The PDK used here is ASAP7 with modified .lib files: the timing, capacitance and power values were changed, while the .lef, .gds and wire RC files are unchanged. All results below are for the modified .lib, and differ from what the original PDK gives.

[config.mk]
export PLATFORM = asap7
export DESIGN_NAME = mem_port_arbiter
export DESIGN_NICKNAME = d
export VERILOG_FILES = /design/src/rtl/mem_port_arbiter.sv
export SDC_FILE = /design/constraint.sdc
export NUM_CORES = 1
export LEC_CHECK = 0
export BUFFER_PORTS_ARGS = -buffer_cell BUFx2_ASAP7_75t_R
export CAP_MARGIN = 15
export CORE_MARGIN = 2
export CORE_UTILIZATION = 43
export CORNER = TC
export CTS_BUF_LIST = BUFx16f_ASAP7_75t_R
export CTS_CLUSTER_SIZE = 10
export DETAILED_ROUTE_END_ITERATION = 10
export PLACE_DENSITY_LB_ADDON = 0.15
export RECOVER_POWER = 50
export SLEW_MARGIN = 0
export SYNTH_ARGS = -nofsm -noshare
export SYNTH_HDL_FRONTEND = slang
export SYNTH_SLANG_ARGS = --single-unit
export TC_NLDM_LIB_FILES = /design/modified/asap7sc7p5t_AO_RVT_TT_nldm_211120.lib /design/modified/asap7sc7p5t_INVBUF_RVT_TT_nldm_220122.lib /design/modified/asap7sc7p5t_OA_RVT_TT_nldm_211120.lib /design/modified/asap7sc7p5t_SIMPLE_RVT_TT_nldm_211120.lib /design/modified/asap7sc7p5t_SEQ_RVT_TT_nldm_220123.lib
[constraint.sdc]
# times in ps, capacitances in fF
create_clock -name clk -period 751 [get_ports clk]
set_input_delay 75.1 -clock clk [delete_from_list [all_inputs] [get_ports clk]]
set_output_delay 75.1 -clock clk [all_outputs]
set_load 1 [all_outputs]
[src/rtl/mem_port_arbiter.sv]
// mem_port_arbiter: shares one single-ported memory between fetch and data.
// Data side has priority, bounded by an anti-starvation counter.
module mem_port_arbiter #(
  parameter int STARVE_MAX = 4,
  parameter int TIMEOUT    = 64
) (
  input  logic        clk,
  input  logic        clr,
  input  logic        i_req,
  input  logic [31:0] i_addr,
  output logic [31:0] i_rdata,
  output logic        i_ack,
  output logic        i_err,
  input  logic        d_req,
  input  logic        d_we,
  input  logic [2:0]  d_op,
  input  logic [31:0] d_addr,
  input  logic [31:0] d_wdata,
  output logic [31:0] d_rdata,
  output logic        d_ack,
  output logic        d_err,
  output logic        mem_req,
  output logic        mem_we,
  output logic [2:0]  mem_op,
  output logic [31:0] mem_addr,
  output logic [31:0] mem_wdata,
  input  logic [31:0] mem_rdata,
  input  logic        mem_ready
);

  localparam int SW = $clog2(STARVE_MAX + 1);
  localparam int TW = $clog2(TIMEOUT);
  localparam logic [SW-1:0] SMAX  = SW'(STARVE_MAX);
  localparam logic [TW-1:0] TLAST = TW'(TIMEOUT - 1);
  localparam logic [2:0]    OP_WORD = 3'b010;

  typedef enum logic [1:0] {
    IDLE,
    IBUSY,
    DBUSY,
    DONE
  } state_t;

  state_t        state_q;
  logic [SW-1:0] starve_q, starve_d;
  logic [TW-1:0] to_q, to_d;
  logic          d_win;

  logic        mem_req_q, mem_we_q;
  logic [2:0]  mem_op_q;
  logic [31:0] mem_addr_q, mem_wdata_q;
  logic        i_ack_q, i_err_q, d_ack_q, d_err_q;
  logic [31:0] i_rdata_q, d_rdata_q;

  // Arbitration decision and next values of the two counters
  always_comb begin
    d_win    = d_req & ((starve_q < SMAX) | ~i_req);
    starve_d = '0;
    if (d_win & i_req)
      starve_d = (starve_q == SMAX) ? SMAX : starve_q + SW'(1);
    to_d = to_q + TW'(1);
  end

  // Grant, memory handshake sequencing and one-cycle completion pulse
  always_ff @(posedge clk or posedge clr) begin
    if (clr) begin
      state_q     <= IDLE;
      starve_q    <= '0;
      to_q        <= '0;
      mem_req_q   <= 1'b0;
      mem_we_q    <= 1'b0;
      mem_op_q    <= '0;
      mem_addr_q  <= '0;
      mem_wdata_q <= '0;
      i_ack_q     <= 1'b0;
      i_err_q     <= 1'b0;
      i_rdata_q   <= '0;
      d_ack_q     <= 1'b0;
      d_err_q     <= 1'b0;
      d_rdata_q   <= '0;
    end else begin
      unique case (state_q)
        IDLE: begin
          if (d_win) begin
            state_q     <= DBUSY;
            starve_q    <= starve_d;
            to_q        <= '0;
            mem_req_q   <= 1'b1;
            mem_we_q    <= d_we;
            mem_op_q    <= d_op;
            mem_addr_q  <= d_addr;
            mem_wdata_q <= d_wdata;
          end else if (i_req) begin
            state_q     <= IBUSY;
            starve_q    <= '0;
            to_q        <= '0;
            mem_req_q   <= 1'b1;
            mem_we_q    <= 1'b0;
            mem_op_q    <= OP_WORD;
            mem_addr_q  <= i_addr;
            mem_wdata_q <= '0;
          end
        end
        IBUSY, DBUSY: begin
          if (mem_ready || to_q == TLAST) begin
            state_q   <= DONE;
            mem_req_q <= 1'b0;
            mem_we_q  <= 1'b0;
            if (state_q == DBUSY) begin
              d_ack_q   <= 1'b1;
              d_err_q   <= ~mem_ready;
              d_rdata_q <= (mem_ready & ~mem_we_q) ? mem_rdata : '0;
            end else begin
              i_ack_q   <= 1'b1;
              i_err_q   <= ~mem_ready;
              i_rdata_q <= mem_ready ? mem_rdata : '0;
            end
          end else begin
            to_q <= to_d;
          end
        end
        DONE: begin
          state_q   <= IDLE;
          i_ack_q   <= 1'b0;
          i_err_q   <= 1'b0;
          i_rdata_q <= '0;
          d_ack_q   <= 1'b0;
          d_err_q   <= 1'b0;
          d_rdata_q <= '0;
        end
        default: state_q <= IDLE;
      endcase
    end
  end

  assign mem_req   = mem_req_q;
  assign mem_we    = mem_we_q;
  assign mem_op    = mem_op_q;
  assign mem_addr  = mem_addr_q;
  assign mem_wdata = mem_wdata_q;
  assign i_ack     = i_ack_q;
  assign i_err     = i_err_q;
  assign i_rdata   = i_rdata_q;
  assign d_ack     = d_ack_q;
  assign d_err     = d_err_q;
  assign d_rdata   = d_rdata_q;

endmodule
[asap7_excerpts/config.mk]
# Excerpt of asap7/config.mk
# The design's config.mk overrides what is set with ?=.
export DONT_USE_CELLS          = *x1p*_ASAP7* *xp*_ASAP7*
export DONT_USE_CELLS          += SDF* ICG*
export IO_PLACER_H             ?= M4
export IO_PLACER_V             ?= M5
export MIN_ROUTING_LAYER       ?= M2
export MIN_CLK_ROUTING_LAYER   ?= M4
export MAX_ROUTING_LAYER       ?= M7
[asap7_excerpts/tech.lef]
# Excerpt of asap7/lef/asap7_tech_1x_201209.lef
LAYER M2
  TYPE ROUTING ;
  DIRECTION HORIZONTAL ;
  WIDTH 0.018 ;
  PITCH 0.045 0.036 ;
END M2
LAYER M3
  TYPE ROUTING ;
  DIRECTION VERTICAL ;
  PITCH 0.036 ;
  WIDTH 0.018 ;
END M3
LAYER M4
  TYPE ROUTING ;
  DIRECTION HORIZONTAL ;
  PITCH 0.048 ;
  WIDTH 0.024 ;
END M4
LAYER M5
  TYPE ROUTING ;
  DIRECTION VERTICAL ;
  PITCH 0.048 ;
  WIDTH 0.024 ;
END M5
LAYER M6
  TYPE ROUTING ;
  DIRECTION HORIZONTAL ;
  PITCH 0.064 ;
  WIDTH 0.032 ;
END M6
LAYER M7
  TYPE ROUTING ;
  DIRECTION VERTICAL ;
  PITCH 0.064 ;
  WIDTH 0.032 ;
  TYPE ROUTING ;
  DIRECTION VERTICAL ;
END M7
# Excerpt of asap7/lef/asap7sc7p5t_28_R_1x_220121a.lef
SITE asap7sc7p5t
  CLASS CORE ;
  SIZE 0.054 BY 0.270 ;
END asap7sc7p5t
[asap7_excerpts/setRC.tcl]
# Excerpt of asap7/setRC.tcl
# kohm/um and fF/um, for estimates until the routed wires are extracted.
set_layer_rc -layer M2 -resistance 4.62311E-02 -capacitance 1.84542E-01
set_layer_rc -layer M3 -resistance 3.63251E-02 -capacitance 1.53955E-01
set_layer_rc -layer M4 -resistance 2.03083E-02 -capacitance 1.89434E-01
set_layer_rc -layer M5 -resistance 1.93005E-02 -capacitance 1.71593E-01
set_layer_rc -layer M6 -resistance 1.18619E-02 -capacitance 1.76146E-01
set_layer_rc -layer M7 -resistance 1.25311E-02 -capacitance 1.47030E-01
set_wire_rc -signal -resistance 3.23151E-02 -capacitance 1.73323E-01
set_wire_rc -clock -resistance 5.13971E-02 -capacitance 1.44549E-01
[asap7_excerpts/modified/cells.lib]
/* Modified .lib (not the original ASAP7 values) */
/* An excerpt, not the whole library; the values are the modified ones that the flow read. It holds,
   for a selection of cell families, the type with the most total area after synthesis of run 1. It
   also covers part of the worst setup path after layout of run 1. Delay tables are given for some
   arcs of that path, cut to the rows and columns near its slews and loads. Where several tables fit
   an arc's edges, the slowest sets its delay; tables that set no delay on this path are left out.
   Further tables are examples, with their first few index points only. Units and nominal
   conditions, the same in each file, are given once. Other cells, attributes and tables are
   omitted. */
/* /design/modified/asap7sc7p5t_AO_RVT_TT_nldm_211120.lib (modified) */
library (asap7sc7p5t_AO_RVT_TT_nldm_211120) {
  delay_model : table_lookup;
  capacitive_load_unit (1,ff);
  leakage_power_unit : "1pW";
  time_unit : "1ps";
  voltage_unit : "1V";
  nom_voltage : 0.7;
  lu_table_template (delay_template_7x7_x1) {
    variable_1 : input_net_transition;
    variable_2 : total_output_net_capacitance;
  }
  power_lut_template (power_template_7x7_x1) {
    variable_1 : input_transition_time;
    variable_2 : total_output_net_capacitance;
  }
  cell (AO21x1_ASAP7_75t_R) {
    area : 0.08748;
    pin (Y) {
      direction : output;
      function : "(A1 * A2) + (B)";
      timing () {
        related_pin : "A2";
        timing_sense : positive_unate;
        timing_type : combinational;
        cell_rise (delay_template_7x7_x1) {
          index_1 ("40, 80");
          index_2 ("11.52, 23.04");
          values ( \
            "62.9429, 104.269", \
            "68.2796, 109.62" \
          );
        }
      }
    }
    pin (A1) {
      direction : input;
      capacitance : 0.611627;
    }
    pin (A2) {
      direction : input;
      capacitance : 0.627022;
    }
    pin (B) {
      direction : input;
      capacitance : 0.627811;
    }
  }
  cell (AO22x1_ASAP7_75t_R) {
    area : 0.13122;
    leakage_power () {
      value : 109.675;
    }
    pin (Y) {
      direction : output;
      function : "(A1 * A2) + (B1 * B2)";
      timing () {
        related_pin : "A2";
        timing_sense : positive_unate;
        timing_type : combinational;
        when : "(A1 * !B1 * !B2)";
        cell_rise (delay_template_7x7_x1) {
          index_1 ("80, 160, 320");
          index_2 ("0.72, 1.44, 2.88");
          values ( \
            "35.8066, 39.0623, 44.812", \
            "45.3801, 48.8307, 54.6289", \
            "57.6743, 61.4966, 67.5118" \
          );
        }
      }
      internal_power () {
        related_pin : "B2";
        when : "(!A1 * !A2 * B1)";
        rise_power (power_template_7x7_x1) {
          index_1 ("5, 10");
          index_2 ("0.72, 1.44");
          values ( \
            "0.0653619, 0.0680406", \
            "0.0635796, 0.0659849" \
          );
        }
      }
    }
    pin (A1) {
      direction : input;
      capacitance : 0.410615;
    }
    pin (A2) {
      direction : input;
      capacitance : 0.449434;
    }
    pin (B1) {
      direction : input;
      capacitance : 0.436625;
    }
    pin (B2) {
      direction : input;
      capacitance : 0.465786;
    }
  }
}
/* /design/modified/asap7sc7p5t_INVBUF_RVT_TT_nldm_220122.lib (modified) */
library (asap7sc7p5t_INVBUF_RVT_TT_nldm_211120) {
  lu_table_template (delay_template_7x7_x1) {
    variable_1 : input_net_transition;
    variable_2 : total_output_net_capacitance;
  }
  power_lut_template (power_template_7x7_x1) {
    variable_1 : input_transition_time;
    variable_2 : total_output_net_capacitance;
  }
  cell (BUFx2_ASAP7_75t_R) {
    area : 0.0729;
    leakage_power () {
      value : 152.797;
    }
    pin (Y) {
      direction : output;
      function : "A";
      timing () {
        related_pin : "A";
        timing_sense : positive_unate;
        timing_type : combinational;
        cell_rise (delay_template_7x7_x1) {
          index_1 ("5, 10");
          index_2 ("1.44, 2.88, 5.76");
          values ( \
            "11.9974, 14.3463, 18.579", \
            "13.2567, 15.5563, 19.8666" \
          );
        }
      }
    }
    pin (A) {
      direction : input;
      capacitance : 0.55565;
    }
  }
  cell (INVx1_ASAP7_75t_R) {
    area : 0.04374;
    leakage_power () {
      value : 45.0197;
    }
    pin (Y) {
      direction : output;
      function : "!A";
      timing () {
        related_pin : "A";
        timing_sense : negative_unate;
        timing_type : combinational;
        cell_rise (delay_template_7x7_x1) {
          index_1 ("5, 10, 20");
          index_2 ("0.72, 1.44");
          values ( \
            "5.24943, 7.47935", \
            "6.61151, 8.82808", \
            "8.81083, 11.6041" \
          );
        }
      }
      internal_power () {
        related_pin : "A";
        rise_power (power_template_7x7_x1) {
          index_1 ("5, 10");
          index_2 ("0.72, 1.44, 2.88");
          values ( \
            "0.105771, 0.108539, 0.110408", \
            "0.101126, 0.103737, 0.104537" \
          );
        }
      }
    }
    pin (A) {
      direction : input;
      capacitance : 0.582732;
    }
  }
}
/* /design/modified/asap7sc7p5t_OA_RVT_TT_nldm_211120.lib (modified) */
library (asap7sc7p5t_OA_RVT_TT_nldm_211120) {
  lu_table_template (delay_template_7x7_x1) {
    variable_1 : input_net_transition;
    variable_2 : total_output_net_capacitance;
  }
  cell (OA211x2_ASAP7_75t_R) {
    area : 0.11664;
    leakage_power () {
      value : 237.669;
    }
    pin (Y) {
      direction : output;
      function : "(A1 * B * C) + (A2 * B * C)";
      timing () {
        related_pin : "A1";
        timing_sense : positive_unate;
        timing_type : combinational;
        cell_rise (delay_template_7x7_x1) {
          index_1 ("5, 10, 20");
          index_2 ("1.44, 2.88");
          values ( \
            "23.1838, 26.8734", \
            "24.4255, 28.1197", \
            "27.1531, 30.834" \
          );
        }
      }
    }
    pin (A1) {
      direction : input;
      capacitance : 0.605234;
    }
    pin (A2) {
      direction : input;
      capacitance : 0.640966;
    }
    pin (B) {
      direction : input;
      capacitance : 0.488327;
    }
    pin (C) {
      direction : input;
      capacitance : 0.501523;
    }
  }
}
/* /design/modified/asap7sc7p5t_SIMPLE_RVT_TT_nldm_211120.lib (modified) */
library (asap7sc7p5t_SIMPLE_RVT_TT_nldm_211120) {
  lu_table_template (delay_template_7x7_x1) {
    variable_1 : input_net_transition;
    variable_2 : total_output_net_capacitance;
  }
  cell (AND2x2_ASAP7_75t_R) {
    area : 0.08748;
    leakage_power () {
      value : 131.812;
    }
    pin (Y) {
      direction : output;
      function : "(A * B)";
      timing () {
        related_pin : "A";
        timing_sense : positive_unate;
        timing_type : combinational;
        cell_rise (delay_template_7x7_x1) {
          index_1 ("5, 10, 20");
          index_2 ("1.44, 2.88, 5.76");
          values ( \
            "16.0897, 19.0566, 24.2114", \
            "17.0927, 20.0506, 25.2252", \
            "19.0042, 21.9571, 27.1185" \
          );
        }
      }
    }
    pin (A) {
      direction : input;
      capacitance : 0.439827;
    }
    pin (B) {
      direction : input;
      capacitance : 0.478953;
    }
  }
  cell (NAND2x1_ASAP7_75t_R) {
    area : 0.08748;
    leakage_power () {
      value : 78.4625;
    }
    pin (Y) {
      direction : output;
      function : "(!A) + (!B)";
      timing () {
        related_pin : "A";
        timing_sense : negative_unate;
        timing_type : combinational;
        cell_rise (delay_template_7x7_x1) {
          index_1 ("5, 10");
          index_2 ("0.72, 1.44");
          values ( \
            "8.71676, 11.2067", \
            "10.1577, 12.7294" \
          );
        }
      }
    }
    pin (A) {
      direction : input;
      capacitance : 0.980281;
    }
    pin (B) {
      direction : input;
      capacitance : 0.980428;
    }
  }
  cell (NOR2x1_ASAP7_75t_R) {
    area : 0.08748;
    leakage_power () {
      value : 140.327;
    }
    pin (Y) {
      direction : output;
      function : "(!A * !B)";
      timing () {
        related_pin : "B";
        timing_sense : negative_unate;
        timing_type : combinational;
        cell_rise (delay_template_7x7_x1) {
          index_1 ("20, 40, 80");
          index_2 ("1.44, 2.88");
          values ( \
            "16.933, 23.1366", \
            "21.8429, 29.8108", \
            "28.2031, 38.8419" \
          );
        }
      }
    }
    pin (A) {
      direction : input;
      capacitance : 1.14155;
    }
    pin (B) {
      direction : input;
      capacitance : 1.15959;
    }
  }
  cell (OR2x2_ASAP7_75t_R) {
    area : 0.08748;
    leakage_power () {
      value : 192.238;
    }
    pin (Y) {
      direction : output;
      function : "(A) + (B)";
      timing () {
        related_pin : "A";
        timing_sense : positive_unate;
        timing_type : combinational;
        cell_rise (delay_template_7x7_x1) {
          index_1 ("5, 10");
          index_2 ("1.44, 2.88");
          values ( \
            "19.2508, 22.761", \
            "21.0864, 24.6132" \
          );
        }
      }
    }
    pin (A) {
      direction : input;
      capacitance : 0.557389;
    }
    pin (B) {
      direction : input;
      capacitance : 0.57284;
    }
  }
  cell (TIEHIx1_ASAP7_75t_R) {
    area : 0.04374;
    leakage_power () {
      value : 0.780381;
    }
    pin (H) {
      direction : output;
      function : "1";
    }
  }
  cell (XNOR2x1_ASAP7_75t_R) {
    area : 0.17496;
    leakage_power () {
      value : 394.992;
    }
    pin (Y) {
      direction : output;
      function : "(A * B) + (!A * !B)";
      timing () {
        related_pin : "B";
        timing_sense : positive_unate;
        timing_type : combinational;
        when : "A";
        cell_fall (delay_template_7x7_x1) {
          index_1 ("160, 320");
          index_2 ("2.88, 5.76, 11.52");
          values ( \
            "62.5816, 72.2905, 91.111", \
            "80.345, 90.2928, 109.062" \
          );
        }
      }
    }
    pin (A) {
      direction : input;
      capacitance : 1.32202;
    }
    pin (B) {
      direction : input;
      capacitance : 1.31922;
    }
  }
}
/* /design/modified/asap7sc7p5t_SEQ_RVT_TT_nldm_220123.lib (modified) */
library (asap7sc7p5t_SEQ_RVT_TT_nldm_220123) {
  lu_table_template (delay_template_7x7) {
    variable_1 : input_net_transition;
    variable_2 : total_output_net_capacitance;
  }
  power_lut_template (passive_power_template_7x1) {
    variable_1 : input_transition_time;
  }
  cell (DFFASRHQNx1_ASAP7_75t_R) {
    area : 0.37908;
    leakage_power () {
      value : 432.832;
    }
    pin (QN) {
      direction : output;
      function : "IQN";
      timing () {
        related_pin : "CLK";
        timing_sense : non_unate;
        timing_type : rising_edge;
        cell_fall (delay_template_7x7) {
          index_1 ("5, 10, 20");
          index_2 ("23.04, 46.08");
          values ( \
            "95.9052, 146.962", \
            "97.0816, 148.137", \
            "99.3704, 150.426" \
          );
        }
      }
    }
    pin (CLK) {
      direction : input;
      capacitance : 0.398093;
      internal_power () {
        when : "(!D * !RESETN * !SETN * !QN)";
        rise_power (passive_power_template_7x1) {
          index_1 ("5, 10");
          values ( \
            "0.210941, 0.208645" \
          );
        }
      }
    }
    pin (D) {
      direction : input;
      capacitance : 0.483044;
    }
    pin (RESETN) {
      direction : input;
      capacitance : 0.636219;
    }
    pin (SETN) {
      direction : input;
      capacitance : 0.928327;
    }
    ff (IQN,IQNN) {
      clear : "!SETN";
      clocked_on : "CLK";
      next_state : "!D";
      preset : "!RESETN";
    }
  }
}
(results with the modified .lib)
== Use of the excerpt's cells after synthesis of run 1 ==
Cells by type
  DFFASRHQNx1: number 148, area of all instances 56.104 um^2
  AO22x1: number 70, area of all instances 9.185 um^2
  INVx1: number 148, area of all instances 6.474 um^2
  OA211x2: number 35, area of all instances 4.082 um^2
  AO21x1: number 43, area of all instances 3.762 um^2
  OR2x2: number 37, area of all instances 3.237 um^2
  BUFx2: number 40, area of all instances 2.916 um^2
  NOR2x1: number 7, area of all instances 0.612 um^2
  AND2x2: number 6, area of all instances 0.525 um^2
  XNOR2x1: number 1, area of all instances 0.175 um^2
  NAND2x1: number 1, area of all instances 0.087 um^2
  TIEHIx1: number 1, area of all instances 0.044 um^2
  types not in the excerpt (14): number 102, area of all instances 11.052 um^2
  all cells: number 639, area of all instances 98.255 um^2

== Cell delays on the worst setup path of the routed design of run 1 ==
Loads are pin plus wire capacitance. Wire resistance can move a delay away from a plain table lookup.
Launch
  kind: reg2reg
  clock arrival at the launching flip-flop: 41.9 ps
Arc by arc
  DFFASRHQNx1: timing arc CLK -> QN, edges rise -> fall, wire delay to the input 0.0 ps, input transition 9.1 ps, fanout 39, load 30.99 fF, arc delay 102.4 ps, output arrival 144.3 ps
  XNOR2x1: timing arc B -> Y, edges fall -> fall, wire delay to the input 14.8 ps, input transition 173.4 ps, fanout 5, load 4.80 fF, arc delay 70.4 ps, output arrival 229.5 ps
  NOR2x1: timing arc B -> Y, edges fall -> rise, wire delay to the input 0.4 ps, input transition 74.7 ps, fanout 4, load 2.71 fF, arc delay 36.3 ps, output arrival 266.2 ps
  AO21x1: timing arc A2 -> Y, edges rise -> rise, wire delay to the input 0.2 ps, input transition 45.9 ps, fanout 32, load 22.05 fF, arc delay 97.6 ps, output arrival 364.0 ps
  AO22x1: timing arc A2 -> Y, edges rise -> rise, wire delay to the input 8.0 ps, input transition 193.3 ps, fanout 1, load 0.70 fF, arc delay 47.8 ps, output arrival 419.8 ps
End of the path
  arrival time: 419.9 ps
  data required time: 774.5 ps
  setup slack: 354.6 ps

(results with the modified .lib)
==> flow_metrics.tcl, run 1 <==
set metrics [dict create \
    wl_per_cell_um 2.322 \
    worst_hold_slack_ps 44.64 \
    relSlewSlack -0.5846 \
    yosysSeqAreaShare 0.5710 \
    drtPass1Iterations 4 \
    cp_num_buf_inv 0 \
    htreeDepth 4 \
    finalSetupTns_ps 0 \
    core_area_um2 222.9 \
    irDropWorstVdd_mv 2.528 \
    crit_path_top_delay_cell "DFFASRHQNx1" \
    cts_tree "built" \
    io_pins 274 \
    drive_above_1_share 0.4069 \
    violations "max-capacitance violations, max-slew violations" \
    clk_path_buf_depth 2 \
    port_buffers 273 \
    synth_top_area_frac 0.5710 \
    dp_cells 1125 \
    max_stage_delay_ps 102 \
    rsz0062_at_grt "no" \
    initial_core_util 0.4407 \
    synthArstFlopShare 1.000 \
    dp_hpwl_um 1982 \
    cts_buffers 17 \
    ys_top_cells_by_count "148 x DFFASRHQNx1, 148 x INVx1, 70 x AO22x1, 43 x AO21x1, 40 x BUFx2" \
    overflow 0 \
    die_w_um 19.12 \
    insertion_delay_ps 42 \
    cts_setup_buffers 0 \
    synth-main-ff-cell "DFFASRHQNx1" \
    ctsHoldBuffers 0 \
    synthDistinctLibCells 26 \
    endpoint_kind "flop" \
    yosys_warnings 1 \
    path_class "reg -> reg" \
    cts_root_buf "BUFx16f" \
    clkSinkCount 148 \
    hold_class "reg -> reg" \
    cp_cell_sequence "XNOR2x1, NOR2x1, AO21x1, AO22x1" \
    stdcell_count 1157 \
    die_h_um 19.12 \
    leakage_nw 108.0 \
    antenna_cells 0 \
    dr_total_vias 7673 \
    syn_area_um2 98.26 \
    grt_max_degree 86 \
    synth.ff_latch_count 148 \
    worst_pin_slew_ps 507.1 \
    fin_area_um2 132.1 \
    finalHoldViolCount 0 \
    finalPower_uw 927.4 \
    yosysTopAreaCell "DFFASRHQNx1" \
    finClkSkew_ps 5.291 \
    post-route-min-period_ps 396.4 \
    grt_pass1_wl_um 4010 \
    drt-total-wl_um 2687 \
    setup_viol 0 \
    p_per_area_nw_per_um2 7020 \
    rows 55 \
    grt_util_all_layers 0.08682 \
    syn_avg_cell_area_um2 0.1538 \
    clkTransAtPathRegs_ps 9 \
    avgViaCountPerCell 6.632 \
    fmax_mhz 2523 \
    ant_nets 0 \
    path_delay_family "compound AO/OA/AOI/OAI gates" \
    drv_cap 1 \
    start_kind "flop" \
    critPathRequiredTime_ps 775 \
    min_period_over_period 0.5278 \
    syn2layout_area_growth_pct 34.44 \
    drc 0 \
    layout.nets 1171 \
    dieArea_um2 365.4 \
    grt_pass1_vias 6880 \
    postSynthCellCount 639 \
    critPathMaxFanout 39 \
    gp_congestion 0.5517 \
    cts_resized 0 \
    synthTopCellsByArea "DFFASRHQNx1 57%, AO22x1 9.3%, INVx1 6.6%" \
    status "finished, violations left" \
    placed_area_um2 124.4 \
    slew_viol_final 86 \
    critical_path_arrival_ps 420 \
    drtIter0Drc 176 \
]
## worst paths after layout
| check | cells past startpoint | slack [ps] | from | end |
|---|---|---|---|---|
| hold reg to reg | 1 | 45 | to_q[5] | to_q[5] |
| setup reg to reg | 4 | 355 | state_q[1] | d_rdata[29] |
| hold / removal | 1 | 45 | to_q[5] | to_q[5] |
| setup / recovery | 4 | 355 | state_q[1] | d_rdata[29] |
| max in group asynchronous | 3 | 391 | clr | to_q[5] |
| min in group asynchronous | 2 | 172 | clr | d_rdata[7] |
## stage by stage
step / worst slack (ps) / util
floorplan: 411.3 / -
global placement: 370.1 / 0.5579
detailed placement: 365.3 / 0.5579
CTS: 362.2 / 0.5927
global route: 345.4 / 0.5925
finish: 354.6 / 0.5925
## final cells by class
cell class              instances  area (um2)
multi-input cells             296       32.02
clock buffers                  20       6.415
flip-flops and latches        148       56.10
well taps                     110       3.208
inverters                     148       6.474
fillers                      1240       90.83
tie cells                     148       6.474
repair buffers                275       20.06
clock inverters                12       1.341
## cells by family after synthesis
kind of cell | Yosys count | share of synthesized area
DFF | 148 | 0.5710
AOI/OAI and AO/OA | 226 | 0.2615
and+or+nand+nor | 69 | 0.06262
buffers and inverters | 194 | 0.1027
other | 1 | 0.0004452
xor gates and xnor gates | 1 | 0.001781
## cell usage in the layout, fill, tap and decap left out, types with 5 or more instances in the layout
cell type,n
AND2x2,6
AND3x1,6
AO21x1,43
AO22x1,70
AO32x1,27
BUFx16f,20
BUFx2,274
DFFASRHQNx1,148
INVx1,150
NOR2x1,7
OA211x2,35
OA21x2,39
OR2x2,37
OR4x1,5
TIEHIx1,148
## power breakdown
group	leakage (nW)	switching [mW]	internal, mW
clock	12.7	0.107	0.104
sequential	36.0	0.0468	0.293
combinational	59.4	0.231	0.145
## routing by layer
layer | vias up | wire length (um) | global-route usage
M1 | 2788 | - | -
M2 | 4138 | 957 | 0.1878
M3 | 596 | 1095 | 0.1456
M4 | 151 | 444 | 0.06383
M5 | 0 | 189 | 0.03756
M6 | 0 | 0 | 0
M7 | - | 0 | 0
## sequential cells by signal, summed over array words and instances, names as in the netlist, 2 cells and up
| register | flops |
|---|---|
| starve_q | 3 |
| mem_addr | 32 |
| d_rdata | 32 |
| mem_op | 3 |
| state_q | 2 |
| mem_wdata | 32 |
| to_q | 6 |
| i_rdata | 32 |
Note: power is estimated with default switching activity, not from simulation.
==> run 2, diff against run 1 <==
- ABC_AREA: not set -> 1
- clock period: 751 -> 320 ps (I/O delays scaled with it)
(results with the modified .lib)
==> run 2 against run 1 <==
Against the previous run: hold slack got worse by 38 ps; die area increased by 6.2%; final cell count up 7.6%; final area grew 6.3%; register-to-register slack worse by 320 ps; largest power group unchanged; wire length down 0.15%; the flow now finishes without violations; via count grew 4.5%; clock skew shrank 1.2 ps; combinational power grew to 2.8 times the previous value.
==> flow_metrics.tcl, run 2 <==
set metrics [dict create \
    critPathMaxFanout 66 \
    internal-power_mw 1.283 \
    antenna_cells 0 \
    die_h_um 19.70 \
    syn_area_um2 106.0 \
    synth_xor_area_frac 0.003027 \
    synth_compound_area_frac 0.2157 \
    dr_total_vias 8019 \
    syn_avg_cell_area_um2 0.1482 \
    grt_max_degree 82 \
    hp-start "d_op[1]" \
    ctsHoldBuffers 0 \
    p_sw_mw 1.155 \
    slew_viol_final 0 \
    max_stage_delay_ps 56 \
    hold_end "mem_op[1]" \
    ys_top_cells_by_count "153 x INVx1, 148 x DFFASRHQNx1, 73 x OAI21x1, 43 x AO21x1, 40 x NAND2x1" \
    post-route-min-period_ps 288.2 \
    rrSetupSlack_ps 32 \
    cts_resized 0 \
    path_delay_family "flip-flops" \
    fmax_mhz 3470 \
    dieArea_um2 388.0 \
    synth_top_area_frac 0.5294 \
    finalHoldViolCount 0 \
    drtIter0Drc 132 \
    critPathRequiredTime_ps 342 \
    worstRegToRegCells 5 \
    switching_share 0.4737 \
    crit_path_top_delay_cell "DFFASRHQNx1" \
    comb_power_share 0.434 \
    clkTransAtPathRegs_ps 9 \
    leakage_nw 115.3 \
    wl_m4_um 423 \
    dp_cells 1213 \
    overflow 0 \
    worst_pin_slew_ps 270.2 \
    synthSimpleGateAreaFrac 0.1472 \
    yosys_warnings 1 \
    core_area_um2 240.2 \
    seq_power_share 0.360 \
    clkSinkCount 148 \
    cts_tree "built" \
    synthTopCellsByArea "DFFASRHQNx1 53%, OAI21x1 8.0%, INVx1 6.3%" \
    rows 57 \
    synthArstFlopShare 1.000 \
    cts_setup_buffers 0 \
    reg2reg_to "mem_addr[21]" \
    cts_buffers 17 \
    stdcell_count 1245 \
    cp_num_buf_inv 1 \
    drt-total-wl_um 2683 \
    min_period_over_period 0.9007 \
    setup_viol 0 \
    synth-main-ff-cell "DFFASRHQNx1" \
    drc 0 \
    grt_util_all_layers 0.08211 \
    start_kind "flop" \
    initial_core_util 0.4412 \
    synth_comb_area_leader "compound AO/OA/AOI/OAI gates" \
    irDropWorstVdd_mv 8.542 \
    finalSetupTns_ps 0 \
    die_w_um 19.70 \
    p_clk_frac 0.206 \
    rsz0062_at_grt "no" \
    reg2reg_from "state_q[0]" \
    endpoint_kind "flop" \
    syn2layout_area_growth_pct 32.49 \
    p_per_area_nw_per_um2 17360 \
    drv_cap 0 \
    gp_congestion 0.5521 \
    io_pins 274 \
    clk_path_buf_depth 2 \
    hold_class "in -> reg" \
    dr_wl_m3_um 1105 \
    grt_pass1_wl_um 4085 \
    grt_pass1_vias 7368 \
    status "complete, no violations" \
    layout.nets 1255 \
    critical_path_arrival_ps 310 \
    insertion_delay_ps 41 \
    synth.ff_latch_count 148 \
    final_cell_mix "275 x BUFx2, 155 x INVx1, 148 x DFFASRHQNx1, 148 x TIEHIx1, 73 x OAI21x1" \
    cp_cell_sequence "NAND2x2, NOR2x1, BUFx10, OAI21x1, OAI22x1" \
    synth.most_common_cell "INVx1" \
    wl_m2_um 938 \
    synth_fa_ha_area_frac 0 \
    drive_above_1_share 0.3006 \
    drtPass1Iterations 3 \
    wl_per_cell_um 2.155 \
    yosysSeqAreaShare 0.5294 \
    postSynthCellCount 715 \
    cts_root_buf "BUFx16f" \
    final.fill_count 1355 \
    port_buffers 273 \
    layout_commonest_cell "BUFx2" \
    relSlewSlack 0.1556 \
    ant_nets 0 \
    yosysTopAreaCell "DFFASRHQNx1" \
    avgViaCountPerCell 6.441 \
    htreeDepth 4 \
    dp_hpwl_um 2000 \
    synthDistinctLibCells 28 \
    path_class "reg -> reg" \
    worst_hold_slack_ps 6.629 \
    finClkSkew_ps 4.059 \
    hold_depth 3 \
]
## run 2: cell count changes after synthesis, moves of 33 or more
cell     before  now
AO22x1       70   34
NAND2x1       1   40
OA211x2      35    0
OA21x2       39    6
OAI21x1       4   73
OR2x2        37    0
## run 2: cell families after synthesis
kind of cell	after synthesis
buf+inv	203
xor+xnor	2
other cells	1
simple gates	166
compound gates	195
flops	148
## run 2: stage by stage
step                power, mW  setup slack [ps]    util  area [um2]
floorplan               1.647             23.43       -       112.4
global placement        1.943             81.25  0.5528       132.8
global route            2.556             52.87  0.5845       140.4
detailed placement      1.951             78.30  0.5528       132.8
CTS                     2.461             76.68  0.5853       140.6
finish                  2.438             31.78  0.5845       140.4
## run 2: worst max path at each step
stage | from | to | slack, ps | depth (start not counted)
6_report | state_q[0] | mem_addr[21] | 32 | 5
5_1_grt | state_q[0] | mem_addr[24] | 53 | 5
4_1_cts | state_q[0] | i_rdata[8] | 77 | 7
3_5_place_dp | state_q[0] | i_rdata[17] | 78 | 7
3_3_place_gp | state_q[0] | i_rdata[17] | 81 | 7
2_1_floorplan | clr | d_ack | 23 | 1
## run 2: worst register-to-register path, delay by kind of cell (launching register included)
family          cells  stage delay [ps]
simple gates        2               48
buf+inv             1               29
compound gates      2              137
flops               1               56
## run 2: routing by layer
layer  track usage  up-vias  share of wire
M1               -     2978              -
M2          0.1693     4282           0.35
M3          0.1415      582           0.41
M4         0.06075      173           0.16
M5         0.03892        2          0.080
M6               0        2              0
M7               0        -              0
## run 2: final cells by class
class | count | area, um2 | area share
Tap cell | 114 | 3.324 | 0.02368
Inverter | 155 | 6.823 | 0.04860
Tie cell | 148 | 6.474 | 0.04611
Clock inverter | 12 | 1.371 | 0.009762
Sequential cell | 148 | 56.10 | 0.3996
Timing Repair Buffer | 285 | 21.10 | 0.1503
Clock buffer | 20 | 6.415 | 0.04570
Multi-Input combinational cell | 363 | 38.78 | 0.2762
## run 2: power by group through the flow
stage	clock network [mW]	registers [mW]	logic, mW
after detailed placement	0	0.881	1.07
final	0.502	0.877	1.06
after floorplan	0	0.849	0.799
after global routing	0.528	0.893	1.14
after global placement	0	0.880	1.06
after CTS	0.510	0.879	1.07
==> run 3, diff against run 2 <==
- ABC_AREA: 1 -> not set
(results with the modified .lib)
==> run 3 against run 2 <==
Against the previous run: the flow now finishes with violations (max-capacitance violations, max-slew violations); non-clock buffer count is the same; global-route usage is 0.40 points higher; die area down 5.8%; first-iteration DRC count up 64%; sequential share of layout area grew 2.4 points; via count decreased by 2.8%; critical endpoint is now mem_wdata[22].
==> flow_metrics.tcl, run 3 (same netlist as run 1, synthesis figures left out) <==
set metrics [dict create \
    status "finished, violations left" \
    violations "max-capacitance violations, max-slew violations" \
    clkSinkCount 148 \
    utilization 0.5944 \
    finClkSkew_ps 5.896 \
    die_w_um 19.12 \
    layout.nets 1181 \
    drc 0 \
    drtIter0Drc 217 \
    rows 55 \
    grt_util_all_layers 0.08615 \
    cp_num_buf_inv 0 \
    path_class "reg -> reg" \
    cp_cell_sequence "OA211x2, AND2x2, AO22x1" \
    internal-power_mw 1.264 \
    min_period_over_period 0.8041 \
    drtPass1Iterations 3 \
    avgViaCountPerCell 6.682 \
    dr_total_vias 7791 \
    gp_congestion 0.5539 \
    grt_pass1_vias 6942 \
    start_kind "flop" \
    irDropWorstVdd_mv 5.703 \
    critical_path_arrival_ps 290 \
    cts_buffers 17 \
    endpoint_kind "flop" \
    drv_cap 1 \
    drive_above_1_share 0.4129 \
    cts_tree "built" \
    drt-total-wl_um 2665 \
    p_clk_frac 0.214 \
    port_buffers 273 \
    leakage_nw 109.4 \
    p_per_area_nw_per_um2 16250 \
    post-route-min-period_ps 257.3 \
    p_sw_uw 889.9 \
    core_area_um2 222.9 \
    fin_area_um2 132.5 \
    initial_core_util 0.4407 \
    cts_resized 0 \
    worst_pin_slew_ps 460.3 \
    seq_power_share 0.360 \
    finalHoldViolCount 0 \
    dp_hpwl_um 1998 \
    ant_nets 0 \
    htreeDepth 4 \
    io_pins 274 \
    stdcell_count 1166 \
    worst_hold_slack_ps 6.154 \
    fmax_mhz 3886 \
    cts_setup_buffers 0 \
    placed_area_um2 125.6 \
    hold_class "in -> reg" \
    clk_path_buf_depth 2 \
    max_stage_delay_ps 75 \
    cts_root_buf "BUFx16f" \
    path_delay_family "compound AO/OA/AOI/OAI gates" \
    critPathMaxFanout 35 \
    die_h_um 19.12 \
    antenna_cells 0 \
    rsz0062_at_grt "no" \
    syn2layout_area_growth_pct 34.87 \
    grt_pass1_wl_um 3968 \
    final_cell_mix "274 x BUFx2, 149 x INVx1, 148 x DFFASRHQNx1, 148 x TIEHIx1, 70 x AO22x1" \
    insertion_delay_ps 42 \
    layout_commonest_cell "BUFx2" \
    critPathRequiredTime_ps 353 \
    setup_viol 0 \
    relSlewSlack -0.4384 \
    ctsHoldBuffers 0 \
    comb_power_share 0.426 \
    slew_viol_final 149 \
    switching_share 0.4132 \
    clkTransAtPathRegs_ps 11 \
    wl_per_cell_um 2.286 \
    dieArea_um2 365.4 \
    dp_cells 1135 \
    grt_max_degree 149 \
    finalSetupTns_ps 0 \
    overflow 0 \
    crit_path_top_delay_cell "OA211x2" \
]
[run 3: path summary, 6_finish.rpt]
kind / start / endpoint / slack [ps] / cells past startpoint
worst max register to register: state_q[0] / mem_wdata[22] / 63 / 3
worst min register to register: to_q[5] / to_q[5] / 45 / 1
min in group asynchronous: clr / d_rdata[0] / 88 / 3
worst max-delay path: state_q[0] / mem_wdata[22] / 63 / 3
max in group asynchronous: clr / mem_addr[2] / 121 / 3
worst min-delay path: d_wdata[31] / mem_wdata[31] / 6 / 2
[run 3: area by class of cell]
cell class / instances / area, um2
multi-input combinational: 296 / 32.02
sequential: 148 / 56.10
fill: 1242 / 90.41
tie: 148 / 6.474
timing repair buffer: 285 / 21.23
tap: 110 / 3.208
inverter: 148 / 6.503
clock buffer: 19 / 6.094
clock inverter: 12 / 0.8894
[run 3: worst register-to-register path, stage delays in order, from the launching register on]
cell and delay [ps]:
DFFASRHQNx1 62, OA211x2 76, AND2x2 60, AO22x1 49
[run 3: through the flow]
step	setup WS, ps	power [mW]
6_report	62.69	2.154
5_1_grt	53.95	2.260
4_1_cts	68.88	2.176
3_5_place_dp	71.74	1.707
3_3_place_gp	73.30	1.701
2_1_floorplan	23.43	1.405
[run 3: metal layers]
layer  up-vias  track usage  wire length [um]
M1        2808            -                 -
M2        4187       0.1902               980
M3         637       0.1448              1084
M4         159      0.05647               407
M5           0      0.03965               194
M6           0            0                 0
M7           -            0                 0
[run 3: power groups by stage]
stage | Sequential [mW] | Combinational [mW] | Clock (mW)
detailed placement | 0.779 | 0.928 | 0
global placement | 0.776 | 0.925 | 0
CTS | 0.776 | 0.934 | 0.467
finish | 0.775 | 0.917 | 0.462
global route | 0.788 | 0.990 | 0.483
floorplan | 0.764 | 0.641 | 0
